**config.mk**
```make
export PLATFORM = ihp-sg13g2
export DESIGN_NAME = midi_tx_flat
export DESIGN_NICKNAME = d
export VERILOG_FILES = /design/src/rtl/midi_pkg.sv /design/src/rtl/midi_tx_if.sv /design/src/rtl/midi_tx_byte.sv /design/src/rtl/midi_tx.sv /design/src/flat_wrapper.sv
export SDC_FILE = /design/constraint.sdc
export NUM_CORES = 1
export LEC_CHECK = 0
export ABC_AREA = 1
export BUFFER_PORTS_ARGS = -buffer_cell sg13g2_buf_2
export CORE_ASPECT_RATIO = 0.7
export CORE_MARGIN = 20
export CORE_UTILIZATION = 53
export DETAILED_ROUTE_END_ITERATION = 8
export HOLD_SLACK_MARGIN = 0.06
export PLACE_DENSITY = 0.83
export SETUP_SLACK_MARGIN = 0.1
export SLEW_MARGIN = 0
export SYNTH_ARGS = -nofsm -noshare
export SYNTH_HDL_FRONTEND = slang
export SYNTH_SLANG_ARGS = --single-unit
```
**constraint.sdc**
```tcl
create_clock -name clk -period 1 [get_ports clk]
set_clock_uncertainty 0.05 [all_clocks]
set_input_delay 0.15 -clock clk [delete_from_list [all_inputs] [get_ports clk]]
set_output_delay 0.15 -clock clk [all_outputs]
set_load 0.01 [all_outputs]
```
**src/rtl/midi_pkg.sv**
```systemverilog
// Shared MIDI definitions: line constants, the byte serializer state encoding,
// and the status-byte length decode used by both the transmitter and the receiver.
package midi_pkg;

    localparam int unsigned MIDI_BAUD                 = 31250;
    localparam int unsigned MIDI_DEFAULT_CLKS_PER_BIT = 1600;

    typedef enum logic [1:0] {
        IDLE,
        START,
        DATA,
        STOP
    } tx_state_t;

    // Total message length in bytes (status included) implied by a status byte.
    function automatic logic [1:0] midi_msg_len(input logic [7:0] status);
        logic [1:0] len;
        len = 2'd1;
        case (status[7:4])
            4'h8, 4'h9, 4'hA, 4'hB, 4'hE: len = 2'd3;
            4'hC, 4'hD:                   len = 2'd2;
            4'hF: begin
                case (status[3:0])
                    4'h2:       len = 2'd3;
                    4'h1, 4'h3: len = 2'd2;
                    default:    len = 2'd1;
                endcase
            end
            default: len = 2'd1;
        endcase
        return len;
    endfunction

    function automatic logic is_channel_status(input logic [7:0] status);
        return status[7] && (status[7:4] != 4'hF);
    endfunction

endpackage

```
**src/rtl/midi_tx_if.sv**
```systemverilog
// Message handshake between the sequencer (master) and the MIDI transmitter (slave).
interface midi_tx_if;

    logic        msg_valid;
    logic        msg_ready;
    logic [23:0] msg_bytes;

    modport master (
        output msg_valid,
        output msg_bytes,
        input  msg_ready
    );

    modport slave (
        input  msg_valid,
        input  msg_bytes,
        output msg_ready
    );

endinterface

```
**src/rtl/midi_tx_byte.sv**
```systemverilog
// Single-byte 8N1 serializer. A load is taken in IDLE or on the final stop-bit
// cycle, so back-to-back bytes leave no gap on the line. CLKS_PER_BIT must be >= 2.
module midi_tx_byte
    import midi_pkg::*;
#(
    parameter int unsigned CLKS_PER_BIT = MIDI_DEFAULT_CLKS_PER_BIT
) (
    input  logic       clk,
    input  logic       rst_n,
    input  logic       load_i,
    input  logic [7:0] byte_i,
    output logic       serial_o,
    output logic       done_o
);

    localparam int unsigned     CNT_W   = (CLKS_PER_BIT > 1) ? $clog2(CLKS_PER_BIT) : 1;
    localparam logic [CNT_W-1:0] CNT_MAX = CNT_W'(CLKS_PER_BIT - 1);
    localparam logic [CNT_W-1:0] CNT_PRE = CNT_W'(CLKS_PER_BIT - 2);

    tx_state_t        state_q;
    logic [CNT_W-1:0] cnt_q;
    logic [2:0]       bit_q;
    logic [7:0]       shift_q;
    logic             serial_q;
    logic             done_q;

    // NOTE: all state uses non-blocking assignments so every register samples
    // pre-edge values; reset is synchronous, so it only takes effect on a clock edge.
    always_ff @(posedge clk) begin
        if (!rst_n) begin
            state_q  <= IDLE;
            cnt_q    <= '0;
            bit_q    <= '0;
            shift_q  <= '0;
            serial_q <= 1'b1;
            done_q   <= 1'b0;
        end else begin
            done_q <= 1'b0;
            case (state_q)
                IDLE: begin
                    serial_q <= 1'b1;
                    if (load_i) begin
                        state_q  <= START;
                        serial_q <= 1'b0;
                        shift_q  <= byte_i;
                        cnt_q    <= '0;
                        bit_q    <= '0;
                    end
                end
                START: begin
                    if (cnt_q == CNT_MAX) begin
                        cnt_q    <= '0;
                        state_q  <= DATA;
                        serial_q <= shift_q[0];
                    end else begin
                        cnt_q <= cnt_q + CNT_W'(1);
                    end
                end
                DATA: begin
                    if (cnt_q == CNT_MAX) begin
                        cnt_q <= '0;
                        if (bit_q == 3'd7) begin
                            state_q  <= STOP;
                            serial_q <= 1'b1;
                        end else begin
                            bit_q    <= bit_q + 3'd1;
                            shift_q  <= {1'b0, shift_q[7:1]};
                            serial_q <= shift_q[1];
                        end
                    end else begin
                        cnt_q <= cnt_q + CNT_W'(1);
                    end
                end
                STOP: begin
                    if (cnt_q == CNT_MAX) begin
                        cnt_q <= '0;
                        bit_q <= '0;
                        if (load_i) begin
                            state_q  <= START;
                            serial_q <= 1'b0;
                            shift_q  <= byte_i;
                        end else begin
                            state_q  <= IDLE;
                            serial_q <= 1'b1;
                        end
                    end else begin
                        cnt_q  <= cnt_q + CNT_W'(1);
                        // Registered pulse lands on the last stop-bit cycle.
                        done_q <= (cnt_q == CNT_PRE);
                    end
                end
                default: state_q <= IDLE;
            endcase
        end
    end

    assign serial_o = serial_q;
    assign done_o   = done_q;

endmodule

```
**src/rtl/midi_tx.sv**
```systemverilog
// MIDI 1.0 message transmitter: accepts a 1-3 byte message and sends its bytes
// back to back at 31250 baud. Optional running status: MIDI_TX_RUNNING_STATUS_EN.
module midi_tx
    import midi_pkg::*;
#(
    parameter int unsigned CLKS_PER_BIT = MIDI_DEFAULT_CLKS_PER_BIT
) (
    input  logic        clk,
    input  logic        rst_n,
    midi_tx_if.slave    msg_if,
    output logic        serial_out_o,
    output logic        busy_o,
    output logic        byte_done_o
);

    logic [23:0] msg_q, msg_d;
    logic [1:0]  idx_q, idx_d;
    logic [1:0]  last_idx_q, last_idx_d;
    logic        busy_q, busy_d;
    logic        ready_q, ready_d;

    logic        accept;
    logic [7:0]  status;
    logic [1:0]  first_idx;
    logic        load;
    logic [7:0]  load_byte;
    logic        byte_done;

`ifdef MIDI_TX_RUNNING_STATUS_EN
    logic [7:0]  last_status_q, last_status_d;
`endif

    function automatic logic [7:0] pick_byte(input logic [23:0] msg, input logic [1:0] idx);
        case (idx)
            2'd0:    return msg[7:0];
            2'd1:    return msg[15:8];
            default: return msg[23:16];
        endcase
    endfunction

    // NOTE: every combinational output gets a default first, so no path leaves
    // a signal unassigned and no latch is inferred.
    always_comb begin
        accept     = msg_if.msg_valid && ready_q;
        status     = msg_if.msg_bytes[7:0];
        first_idx  = 2'd0;
        msg_d      = msg_q;
        idx_d      = idx_q;
        last_idx_d = last_idx_q;
        busy_d     = busy_q;
        ready_d    = ready_q;
        load       = 1'b0;
        load_byte  = 8'h00;

`ifdef MIDI_TX_RUNNING_STATUS_EN
        // Channel status repeats are dropped; system common clears the memory,
        // real-time and data bytes leave it untouched.
        last_status_d = last_status_q;
        if (accept) begin
            if (is_channel_status(status)) begin
                if (status == last_status_q) begin
                    first_idx = 2'd1;
                end
                last_status_d = status;
            end else if (status[7:3] == 5'b11110) begin
                last_status_d = '0;
            end
        end
`endif

        if (accept) begin
            msg_d      = msg_if.msg_bytes;
            idx_d      = first_idx;
            last_idx_d = midi_msg_len(status) - 2'd1;
            busy_d     = 1'b1;
            ready_d    = 1'b0;
            load       = 1'b1;
            load_byte  = pick_byte(msg_if.msg_bytes, first_idx);
        end else if (busy_q && byte_done) begin
            if (idx_q == last_idx_q) begin
                busy_d  = 1'b0;
                ready_d = 1'b1;
            end else begin
                idx_d     = idx_q + 2'd1;
                load      = 1'b1;
                load_byte = pick_byte(msg_q, idx_q + 2'd1);
            end
        end
    end

    always_ff @(posedge clk) begin
        if (!rst_n) begin
            msg_q      <= '0;
            idx_q      <= '0;
            last_idx_q <= '0;
            busy_q     <= 1'b0;
            ready_q    <= 1'b1;
        end else begin
            msg_q      <= msg_d;
            idx_q      <= idx_d;
            last_idx_q <= last_idx_d;
            busy_q     <= busy_d;
            ready_q    <= ready_d;
        end
    end

`ifdef MIDI_TX_RUNNING_STATUS_EN
    always_ff @(posedge clk) begin
        if (!rst_n) begin
            last_status_q <= '0;
        end else begin
            last_status_q <= last_status_d;
        end
    end
`endif

    midi_tx_byte #(
        .CLKS_PER_BIT (CLKS_PER_BIT)
    ) u_byte (
        .clk      (clk),
        .rst_n    (rst_n),
        .load_i   (load),
        .byte_i   (load_byte),
        .serial_o (serial_out_o),
        .done_o   (byte_done)
    );

    assign msg_if.msg_ready = ready_q;
    assign busy_o           = busy_q;
    assign byte_done_o      = byte_done;

endmodule

```
**src/flat_wrapper.sv**
```systemverilog
// flat-port wrapper written by rule: the top's interface ports become plain ports
module midi_tx_flat import midi_pkg::*;
#(
    parameter int unsigned CLKS_PER_BIT = MIDI_DEFAULT_CLKS_PER_BIT
)
  (clk, rst_n, serial_out_o, busy_o, byte_done_o, msg_if_msg_valid, msg_if_msg_bytes, msg_if_msg_ready);
  midi_tx_if msg_if_i ();
  input  logic clk;
  input  logic rst_n;
  output logic serial_out_o;
  output logic busy_o;
  output logic byte_done_o;
  input wire logic [$bits(msg_if_i.msg_valid)-1:0] msg_if_msg_valid;
  input wire logic [$bits(msg_if_i.msg_bytes)-1:0] msg_if_msg_bytes;
  output wire logic [$bits(msg_if_i.msg_ready)-1:0] msg_if_msg_ready;
  assign msg_if_i.msg_valid = msg_if_msg_valid;
  assign msg_if_i.msg_bytes = msg_if_msg_bytes;
  assign msg_if_msg_ready = msg_if_i.msg_ready;
  midi_tx #(.CLKS_PER_BIT(CLKS_PER_BIT)) u_core (.clk(clk), .rst_n(rst_n), .msg_if(msg_if_i), .serial_out_o(serial_out_o), .busy_o(busy_o), .byte_done_o(byte_done_o));
endmodule
```
Word level (Yosys, flattened, before mapping):

Cells that the tools add are included.

* register bits after elaboration: 56
* input bits: 27
* word-level logic and storage cells: 104

* bitwise logic cells: 3
* multiplexer cells: 42
* $add $sub $neg: 4
* reductions and logical operators: 19
* equality and inequality tests: 25

Operators by type and width (count)
* 8-bit two-way mux: 7
* 4-bit equality test, second input constant: 8
* 8-bit case mux with 3 select lines: 1
* 11-bit equality test, second input constant: 2
* 11-bit two-way mux: 2
* 11-bit case mux with 2 select lines: 1
* 8-bit case mux with 2 select lines: 1
* 1-bit two-way mux: 15
* 2-bit two-way mux: 6
* 3-bit two-way mux: 4
* 11-bit by 1-bit adder with 11-bit output, second input constant: 1
* 2-bit inequality test, second input constant: 5
* 5-bit AND reduction: 2
* 3-bit case mux with 3 select lines: 1
* 4-bit by 2-bit equality test with 1-bit output, second input constant: 2
* 2-bit case mux with 4 select lines: 1
* 2-bit case mux with 3 select lines: 1
* 2-bit OR reduction: 3
* 3-bit OR reduction: 2
* 5-bit OR reduction: 1
* 2-bit by 1-bit equality test with 1-bit output, second input constant: 2
* 2-bit equality test, second input constant: 2
* 4-bit by 1-bit equality test with 1-bit output, second input constant: 1
* 2-bit zero test: 2
* 15 further kinds: 20

Logic depth before layout (Yosys ltp):

Gate-level depths: netlist (run 1).

* word-level depth: 9
* depth in mapped cells: 11

Hierarchy:

Synthesis (run 1) repeated with hierarchy kept, for this count alone.

* cell total of the unflattened synthesis: 397
* area, all modules: 5686.2 um2

Modules (own cells, without submodules)
* midi_tx: times used 1, area each 2995.6 um2, cells an instance 214
* midi_tx_byte: times used 1, area each 2690.6 um2, cells an instance 183

Worst setup path before layout (run 1):

No wires, ideal clock.

* kind: register to register
* start point: reg u_core.u_byte.cnt_q[0]
* end point: reg u_core.u_byte.shift_q[4]
* buffers on the path: 1
* setup time: 0.118 ns
* data arrival time: 0.973 ns
* cell stages (with the launch flop): 10
* period minus slack after synthesis: 1.141 ns
* data required time: 0.832 ns
* setup slack: -0.141 ns
* cells stage by stage: dfrbpq_1 > nand2_2 > nor2_2 > nand3_1 > a21oi_2 > nand2_2 > buf_8 > nand2_2 > nand2_2 > nor2_2

* word-level cells in the longest chain between the ends: 3

RTL lines
* from (decl): line midi_tx_byte.sv:21 `logic [CNT_W-1:0] cnt_q;`
* from (signal assigned): line midi_tx_byte.sv:56 `cnt_q <= cnt_q + CNT_W'(1);`
* from (signal assigned): line midi_tx_byte.sv:71 `cnt_q <= cnt_q + CNT_W'(1);`
* from (signal assigned): line midi_tx_byte.sv:87 `cnt_q <= cnt_q + CNT_W'(1);`
* 11-bit equality test *: line midi_tx_byte.sv:60, midi_tx_byte.sv:75
* 2-bit inequality test (no line)
* 4-bit AND reduction (no line) *
* to (signal assigned): line midi_tx_byte.sv:45 `shift_q <= byte_i;`
* to (signal assigned): line midi_tx_byte.sv:67 `shift_q <= {1'b0, shift_q[7:1]};`
* to (signal assigned): line midi_tx_byte.sv:81 `shift_q <= byte_i;`
* to (decl): line midi_tx_byte.sv:23 `logic [7:0] shift_q;`

Every way passes the cells marked *; elsewhere a longest branch is shown, timed or not.
A chain may end at the register's enable or synchronous reset.

Worst setup path in the final report (run 1):

* start point: reg u_core.u_byte.cnt_q[4]
* end point: reg u_core.u_byte.shift_q[0]

The elaborated chain is that of the path after synthesis.

==> results.md, run 1 <==
- Status: finished with violations
- Failing checks: setup timing
- PortBufs: 30
- DR iter-0 viols: 370
- Placed Instances: 538
- Synthesized area: 5500 um2
- Metal4 Usage GRT: 0.768%
- Clock-pin slew of the registers on the worst-case setup and hold paths: 0.07 ns
- Final wirelength: 16.1 mm
- GR Util Metal3: 14.3%
- Metal2 Use GR: 25.3%
- Vias per inst: 5.88
- Largest net degree at the start of global routing: 9
- Final Setup Violations: 37
- Post-route DRC: 0
- Worst-margin pin slew: 0.203 ns
- Share of post-route cells with drive strength above 1: 27.3%
- Max FO, Critical Path: 3
- Peak Freq: 735 MHz
- PD cells: 766 nW/um2
- Area Overhead vs Synth: 48.2%
- Distinct cells, synth: 27
- Row Count: 21
- Gpl congestion: 0.501
- Die extent in x: 162 um
- Total Routing Usage GR: 9.74%
- Rel. slew slack: 91.9%
- Crit Path Category: reg2reg
- Total die area: 20,300 um2
- Period utilization: 136%
- Sum Neg Setup Slack: -6.48 ns
- DR WL/cell: 26.1 um
- Antenna fix cells: 0
- # clock sinks: 56
- Pre-CTS setup slack: -0.171 ns
- Root buffer cell: buf_4
- RSZ-0062 raised after global routing: yes
- Total Power: 6.25 mW
- Worst Setup Start Kind: flop
- Layout Cells excl Fill: 619
- Worst vdd ir: 16.0 mV
- Final hold vios: 0
- Io pins: 31
- Tapcell Cnt: 0
- Router iterations before antenna repair: 4
- ANT nets after route: 0
- DP Area: 6750 um2
- Vias in the first global route: 3,460
- Max-fanout violation count: 0
- Total Nets Final: 641
- H-tree Lvls: 3
- Main synth FF type: dfrbpq_1
- Post-DP HPWL: 8.54 mm
- CTS tree: built
- Clk Latency, worst-skew pair: 0.26 ns
- Initial antenna violation count: 0
- CTS buffer count: 9
- First-pass GRT wire length: 22.6 mm
- Max-cap viol count: 0
- Sequential cell area fraction in the yosys report: 49.8%
- Pleak: 174 nW
- Hold Crit Class: in2reg
- Synth warn: 1
- Die Y: 125 um
- Critical path capture point type: flop
- Initial core utilization: 57.1%
- Max clock buf depth: 2
- Final Instance Area: 8160 um2
- Syn Inst Count: 388
- Min Tclk post-route: 1.36 ns
- Core box area: 9640 um2
- Layer carrying the most global-route usage: Metal2
- Synth Register Bits: 56
- DR vias: 3,641
- Grt ovf: 0
- Slew Viols, Final: 0
- Worst path required time: 1.09 ns
- Syn_area_per_cell: 14.2 um2
- CP Data Arrival Time: 1.45 ns
- Final Worst Setup Slack: -0.361 ns
-- routing by layer --
metal   part of all wire (%)  wire (um)  up-vias
Metal5                  0.29         46        -
Metal4                    12       2010        9
Metal3                    41       6620      314
Metal2                    46       7450     1630
Metal1                     -          -     1688
-- cell type report --
type	instances	area, um2
Inverter	55	354
Timing Repair Buffer	170	1950
Tie cell	56	406
Multi-Input combinational cell	266	2510
Sequential cell	56	2760
Clock buffer	16	181
Fill cell	291	1480
-- kinds of logic (layout without fill, tap and decap cells) --
logic type / count (synthesis) / count (layout) / synth area share (%)
simple gates: 181 / 181 / 26.9
compound gates: 81 / 81 / 14.6
buf+inv: 65 / 241 / 7.45
flops: 56 / 56 / 49.8
xor+xnor: 4 / 4 / 1.05
other cells: 1 / 56 / 0.132
-- per-stage QoR --
stage | utilization, % | hold WS, ns
after floorplan | - | 0.203
after global placement | 70.0 | 0.230
after detailed placement | 70.0 | 0.235
after CTS | 81.1 | 0.0628
after global routing | 84.6 | 0.0740
final | 84.6 | 0.0763
-- layout by cell type (no fill, tap or decap), types with 2 or more instances in the layout --
| master | instances |
|---|---|
| inv_1 | 47 |
| dfrbpq_1 | 45 |
| nand2_1 | 76 |
| inv_4 | 2 |
| a21oi_2 | 15 |
| tiehi | 56 |
| buf_4 | 12 |
| a21oi_1 | 16 |
| nor2_1 | 21 |
| buf_1 | 85 |
| inv_2 | 3 |
| buf_8 | 15 |
| nand2_2 | 33 |
| nand4_1 | 3 |
| nor3_2 | 3 |
| dfrbpq_2 | 11 |
| nand2b_1 | 4 |
| inv_8 | 3 |
| o21ai_1 | 36 |
| nor2_2 | 17 |
| nor2b_2 | 2 |
| nor2b_1 | 3 |
| nand3_1 | 14 |
| dlygate4sd3_1 | 22 |
| buf_2 | 47 |
| a22oi_1 | 14 |
| xnor2_1 | 4 |
| buf_16 | 4 |
-- timing repair --
item	CTS	global route
endpoints found under the setup margin	51	55
endpoints found under the hold margin	23	2
cloned	0	0
setup buffers	25	17
gates resized for setup	57	38
hold buffers	22	1
pin swaps	32	36
-- critical path: stages (launching register included) --
cell	delay [ns]
dfrbpq_2	0.20
nand2_2	0.08
nor3_2	0.14
nand3_1	0.18
a21oi_2	0.16
buf_1	0.11
buf_2	0.08
nand3b_1	0.12
nor2_2	0.09
nor2_2	0.04
-- cells in the mapped netlist, types with 2 or more instances --
cell type  instances  area [um2]
nand2_1           96         697
dfrbpq_1          56        2740
inv_1             54         294
o21ai_1           36         327
nor2_1            30         218
a21oi_1           23         209
a22oi_1           14         152
nand3_1           14         127
nand2_2           13         142
a21oi_2            8         116
nor2_2             8        87.1
buf_1              6        43.5
nand2b_1           4        36.3
nor2b_1            4        36.3
xnor2_1            4        58.1
nand4_1            3        32.7
buf_2              2        18.1
buf_8              2        47.2
nor3_1             2        18.1
nor3_2             2        32.7
-- path summary, 6_finish.rpt --
kind / startpoint / endpoint / slack, ns / cells after the start
min: msg_if_msg_bytes[0] / u_core.msg_q[0] / 0.08 / 3
min reg2reg: u_core.msg_q[20] / u_core.msg_q[20] / 0.25 / 2
max: u_core.u_byte.cnt_q[4] / u_core.u_byte.shift_q[0] / -0.36 / 9
max reg2reg: u_core.u_byte.cnt_q[4] / u_core.u_byte.shift_q[0] / -0.36 / 9
-- sequential cells by signal, indices dropped and copies added, names as in the netlist --
register / flops
u_core.u_byte.shift_q: 8
u_core.u_byte.cnt_q: 11
u_core.msg_if.msg_ready: 1
u_core.msg_q: 24
u_core.u_byte.serial_o: 1
u_core.u_byte.state_q: 2
u_core.busy_o: 1
u_core.u_byte.done_o: 1
u_core.idx_q: 2
u_core.u_byte.bit_q: 3
u_core.last_idx_q: 2
-- report_power, final --
group / internal, mW / total, mW / switching, mW
clock: 0.411 / 0.957 / 0.545
combinational: 0.734 / 1.79 / 1.06
sequential: 3.39 / 3.50 / 0.106
Power figures use the tool's default switching activity.
==> run 2: changes to the inputs <==
==> constraint.sdc (replaced) <==
create_clock -name clk -period 1.2 [get_ports clk]
set_clock_uncertainty 0.05 [all_clocks]
set_input_delay 0.18 -clock clk [delete_from_list [all_inputs] [get_ports clk]]
set_output_delay 0.18 -clock clk [all_outputs]
set_load 0.01 [all_outputs]
==> run 2 against run 1 <==
The run still ends with setup timing unresolved. Non-clock buffer count down 62. Sequential cell count unchanged. Via count fell by 18%. Worst hold slack gained 0.0036 ns. Maximum frequency increased by 11%.
==> results.md, run 2 (same netlist as run 1, synthesis figures left out) <==
- H-tree Lvls: 3
- Largest net degree at the start of global routing: 9
- Commonest cells after routing, fill and taps aside: 82 x nand2_1, 56 x tiehi, 51 x buf_1
- Row Count: 21
- Worst-margin pin slew: 0.221 ns
- Die Y: 125 um
- Max clock buf depth: 2
- RSZ-0062 raised after global routing: yes
- PD cells: 677 nW/um2
- Reg2Reg Launch Point: u_core.u_byte.cnt_q[3]
- Antenna fix cells: 0
- CP Data Arrival Time: 1.29 ns
- Grt ovf: 0
- Post-DP HPWL: 8.21 mm
- Hold Crit Class: in2reg
- Final Instance Area: 7260 um2
- DR vias: 3,000
- Final Setup Violations: 3
- Total Power: 4.91 mW
- Clk Latency, worst-skew pair: 0.25 ns
- Worst path required time: 1.27 ns
- Die extent in x: 162 um
- Metal4 wire len: 465 um
- Final hold vios: 0
- Area Overhead vs Synth: 31.8%
- Worst Setup Start Kind: flop
- Peak Freq: 818 MHz
- Biggest register: u_core.msg_q
- First-pass GRT wire length: 17.7 mm
- Pleak: 190 nW
- Vias per inst: 5.39
- Worst reg-to-reg path cell count: 11
- Commonest non-fill, non-tap cell in the layout: nand2_1
- Router iterations before antenna repair: 4
- Setup crit end: u_core.u_byte.cnt_q[10]
- # clock sinks: 56
- WHS: 0.0798 ns
- Reg-to-reg endpoint: u_core.u_byte.cnt_q[10]
- DP Area: 6410 um2
- Failing checks: setup timing
- Total Routing Usage GR: 7.61%
- Max-cap viol count: 0
- ANT nets after route: 0
- Placed Instances: 496
- Crit Path Category: reg2reg
- Core Util, Final: 75.3%
- CTS buffer count: 9
- Layout Cells excl Fill: 557
- Max-fanout violation count: 0
- Vias in the first global route: 2,958
- Critical path capture point type: flop
- Final wirelength: 11.4 mm
- Slew Viols, Final: 0
- Final Worst Setup Slack: -0.0225 ns
- Gpl congestion: 0.499
- Tapcell Cnt: 0
- Min Tclk post-route: 1.22 ns
- Initial core utilization: 57.1%
- Top Registers: u_core.msg_q x24, u_core.u_byte.cnt_q x11, u_core.u_byte.shift_q x8
- Io pins: 31
- Core box area: 9640 um2
- Metal2 Wirelength: 5.93 mm
- Period utilization: 102%
- Worst R2R Setup Slack: -0.02 ns
- Total Nets Final: 579
- Hold Path Cell Cnt: 3
- Rel. slew slack: 91.2%
- WL Metal3: 4.95 mm
- DR WL/cell: 20.5 um
- Sum Neg Setup Slack: -0.0522 ns
- CTS tree: built
- Total die area: 20,300 um2
- Filler Cells Inserted: 448
- Status: finished with violations
- Largest register FFs: 24
- Critical Path Start: u_core.u_byte.cnt_q[3]
- Max FO, Critical Path: 4
- Initial antenna violation count: 0
- PortBufs: 30
- Worst vdd ir: 13.5 mV
- Root buffer cell: buf_4
- Post-route DRC: 0
- Clock-pin slew of the registers on the worst-case setup and hold paths: 0.06 ns
- DR iter-0 viols: 100
- Share of post-route cells with drive strength above 1: 23.9%
- Pre-CTS setup slack: -0.0162 ns
run 2: cell types whose count changed in the layout (fill, tap and decap cells not counted), moves of 3 or more:
| cell | delta |
|---|---|
| nand2_2 | -6 |
| dfrbpq_2 | -4 |
| dfrbpq_1 | +4 |
| buf_1 | -34 |
| buf_2 | -8 |
| nor2_1 | +4 |
| buf_8 | -7 |
| nor2_2 | -4 |
| nand2_1 | +6 |
| buf_16 | -4 |
| dlygate4sd3_1 | -8 |
| inv_8 | -3 |
run 2: layout make-up:
| cell class | instances | area [um2] | area share [%] |
|---|---|---|---|
| Clock buffer | 16 | 181 | 2.50 |
| Inverter | 55 | 318 | 4.38 |
| Tie cell | 56 | 406 | 5.60 |
| Sequential cell | 56 | 2760 | 38.0 |
| Timing Repair Buffer | 108 | 1130 | 15.6 |
| Multi-Input combinational cell | 266 | 2460 | 33.9 |
run 2: repair_timing:
action	CTS	global route
setup endpoints to repair	32	37
endpoints found under the hold margin	11	3
gates resized for setup	19	32
gates cloned	0	0
hold buffers	11	3
pin swaps	13	16
setup buffers	17	14
run 2: worst min path at each step:
stage / startpoint / end / slack (ns)
2_1_floorplan: u_core.u_byte.cnt_q[0] / u_core.u_byte.done_o / 0.22
3_3_place_gp: u_core.msg_q[20] / u_core.msg_q[20] / 0.23
3_5_place_dp: u_core.msg_q[21] / u_core.msg_q[21] / 0.23
4_1_cts: msg_if_msg_bytes[9] / u_core.msg_q[9] / 0.06
5_1_grt: msg_if_msg_bytes[18] / u_core.msg_q[18] / 0.06
6_report: msg_if_msg_bytes[18] / u_core.msg_q[18] / 0.08
run 2: critical path, cell delays in order (launching register included):
cell and delay [ns]:
dfrbpq_2 0.21, nand2_2 0.06, nor2_2 0.09, buf_8 0.10, nand2_2 0.05, nor2b_2 0.08
nand2_2 0.10, nor3_2 0.13, nand2_2 0.08, nand2_2 0.04, nand2_2 0.05, nor2_2 0.06
run 2: power breakdown:
group	switching, mW	internal (mW)	total [mW]
clock	0.409	0.342	0.751
combinational	0.736	0.523	1.26
sequential	0.0738	2.83	2.90
total	1.22	3.69	4.91
run 2: per-layer routing:
layer	part of all wire, %	track usage (%)
Metal5	0.63	0
Metal4	4.1	0
Metal3	43	12.3
Metal2	52	18.9
==> run 3: changes to the inputs <==
==> constraint.sdc (replaced) <==
create_clock -name clk -period 1.2 [get_ports clk]
set_clock_uncertainty 0.05 [all_clocks]
set_input_delay 0.18 -clock clk [delete_from_list [all_inputs] [get_ports clk]]
set_output_delay 0.18 -clock clk [all_outputs]
set_load 0.05 [all_outputs]
==> run 3 against run 2 <==
The run still ends with setup timing unresolved. Largest power group unchanged. Global-route usage rose by 0.12 points. Final cell count rose by 3.6%. Sequential share of layout area fell by 0.31 points. Utilization rose by 0.83 points. Via count rose by 0.90%. Design area rose by 1.1%. Maximum frequency fell by 1.9%. Critical endpoint is now u_core.u_byte.shift_q[0]. Sequential cell count did not move. Register-to-register slack got worse by 0.02 ns. Clock-buffer cell count did not move. Worst hold slack improved by 0.0014 ns.
==> results.md, run 3 (same netlist as run 1, synthesis figures left out) <==
- Grt ovf: 0
- Top delay family on crit path: simple AND/OR/NAND/NOR gates
- Row Count: 21
- Crit path max-delay cell type: dfrbpq_2
- Min Tclk post-route: 1.25 ns
- Pre-CTS setup slack: -0.0678 ns
- Area Overhead vs Synth: 33.3%
- Layout Cells excl Fill: 577
- Core Util, Final: 76.1%
- DR WL/cell: 19.9 um
- Post-route DRC: 0
- Max FO, Critical Path: 7
- Worst path required time: 1.27 ns
- DR vias: 3,027
- Final wirelength: 11.5 mm
- Crit path top cell by count: nand2_2
- Power share of the clock group: 15.1%
- Largest register FFs: 24
- Max clock buf depth: 2
- Clock-pin slew of the registers on the worst-case setup and hold paths: 0.05 ns
- Slowest stage delay, CP: 0.21 ns
- Root buffer cell: buf_4
- First-pass GRT wire length: 18.2 mm
- # clock sinks: 56
- Router iterations before antenna repair: 4
- Largest net degree at the start of global routing: 9
- Clk Latency, worst-skew pair: 0.24 ns
- DR iter-0 viols: 202
- Net Switching: 1.25 mW
- Share of post-route cells with drive strength above 1: 22.5%
- Total Routing Usage GR: 7.73%
- H-tree Lvls: 3
- Commonest non-fill, non-tap cell in the layout: nand2_1
- Initial core utilization: 57.1%
- Io pins: 31
- Final hold vios: 0
- CTS tree: built
- PD cells: 677 nW/um2
- Core box area: 9640 um2
- Max-fanout violation count: 0
- WL Metal3: 5.01 mm
- CTS buffer count: 9
- Antenna fix cells: 0
- Worst Setup Start Kind: flop
- Biggest register: u_core.msg_q
- Die Y: 125 um
- Status: finished with violations
- Metal2 Wirelength: 6.00 mm
- CP Data Arrival Time: 1.32 ns
- Tapcell Cnt: 0
- Vias per inst: 5.25
- Crit path cell chain: nand2_2 > nor3_2 > nand3_1 > a21oi_2 > nand2_2 > buf_2 > nand2b_1 > nand2_1 > nor2_1
- ANT nets after route: 0
- Sequential power share: 58.5%
- Worst vdd ir: 21.4 mV
- Initial antenna violation count: 0
- Vias in the first global route: 3,060
- Failing checks: setup timing
- Total Nets Final: 599
- Crit Path Category: reg2reg
- Gpl congestion: 0.500
- Commonest cells after routing, fill and taps aside: 84 x nand2_1, 67 x buf_1, 56 x tiehi
- Period utilization: 104%
- Final Setup Violations: 8
- Top Registers: u_core.msg_q x24, u_core.u_byte.cnt_q x11, u_core.u_byte.shift_q x8
- Metal4 wire len: 481 um
- Final Worst Setup Slack: -0.0464 ns
- CP bufs+invs: 1
- Critical path capture point type: flop
- Die extent in x: 162 um
- Max-cap viol count: 0
- Post-DP HPWL: 7.99 mm
- RSZ-0062 raised after global routing: yes
- Pleak: 190 nW
- Sw Share: 25.3%
- Slew Viols, Final: 0
- Worst-margin pin slew: 0.228 ns
- Hold Crit Class: in2reg
- Rel. slew slack: 90.9%
- Peak Freq: 802 MHz
- Internal cell power: 3.71 mW
- Total die area: 20,300 um2
- PortBufs: 30
- Comb pwr share: 26.4%
- Placed Instances: 502
==> run 3: cell types whose count changed in the layout (fill, tap and decap cells not counted), moves of 4 or more <==
cell / before / now
dfrbpq_1: 49 / 45
buf_1: 51 / 67
dfrbpq_2: 7 / 11
buf_2: 39 / 43
a21oi_2: 13 / 9
a21oi_1: 18 / 22
==> run 3: path summary, 6_finish.rpt <==
| check | start | to | slack [ns] | cells past startpoint |
|---|---|---|---|---|
| hold reg to reg | u_core.msg_q[22] | u_core.msg_q[22] | 0.25 | 2 |
| hold / removal | msg_if_msg_bytes[13] | u_core.msg_q[13] | 0.08 | 3 |
| setup reg to reg | u_core.u_byte.cnt_q[5] | u_core.u_byte.shift_q[0] | -0.05 | 9 |
| setup / recovery | u_core.u_byte.cnt_q[5] | u_core.u_byte.shift_q[0] | -0.05 | 9 |
==> run 3: metal layers <==
layer / global-route usage (%) / share of wire (%) / up-vias
Metal5: 0 / 0 / -
Metal3: 12.4 / 44 / 94
Metal1: - / - / 1605
Metal2: 19.3 / 52 / 1328
Metal4: 0.113 / 4.2 / 0
==> run 3: cell type report <==
cell class | instances | area, um2
clock buffer | 16 | 181
fill | 420 | 2300
inverter | 55 | 314
multi-input combinational | 266 | 2410
sequential | 56 | 2760
tie | 56 | 406
timing repair buffer | 128 | 1260
==> run 3: timing repair <==
item	4_1_cts	5_1_grt
endpoints found under the setup margin	23	34
setup buffers	32	12
resized for setup	18	28
hold buffers	15	0
pin swaps	14	18
endpoints found under the hold margin	15	0
==> run 3: worst min-delay path, stage by stage <==
cell and delay [ns]:
buf_2 0.06, inv_1 0.03, o21ai_1 0.07
==> run 3: stage by stage <==
step / cell area, um2 / hold slack [ns] / TNS, ns / total power, mW
2_1_floorplan: 5920 / 0.217 / 0 / 3.65
3_3_place_gp: 6430 / 0.229 / -0.0268 / 3.89
3_5_place_dp: 6430 / 0.232 / -0.330 / 3.92
4_1_cts: 7140 / 0.0706 / 0 / 4.78
5_1_grt: 7340 / 0.0634 / -1.30 / 5.17
6_report: 7340 / 0.0812 / -0.178 / 4.96
==> run 3: power by group through the flow <==
stage	sequential [mW]	combinational, mW	clock [mW]
2_1_floorplan	2.95	0.701	0
3_3_place_gp	2.94	0.945	0
3_5_place_dp	2.95	0.974	0
4_1_cts	2.90	1.11	0.766
5_1_grt	2.91	1.42	0.832
6_report	2.90	1.31	0.752
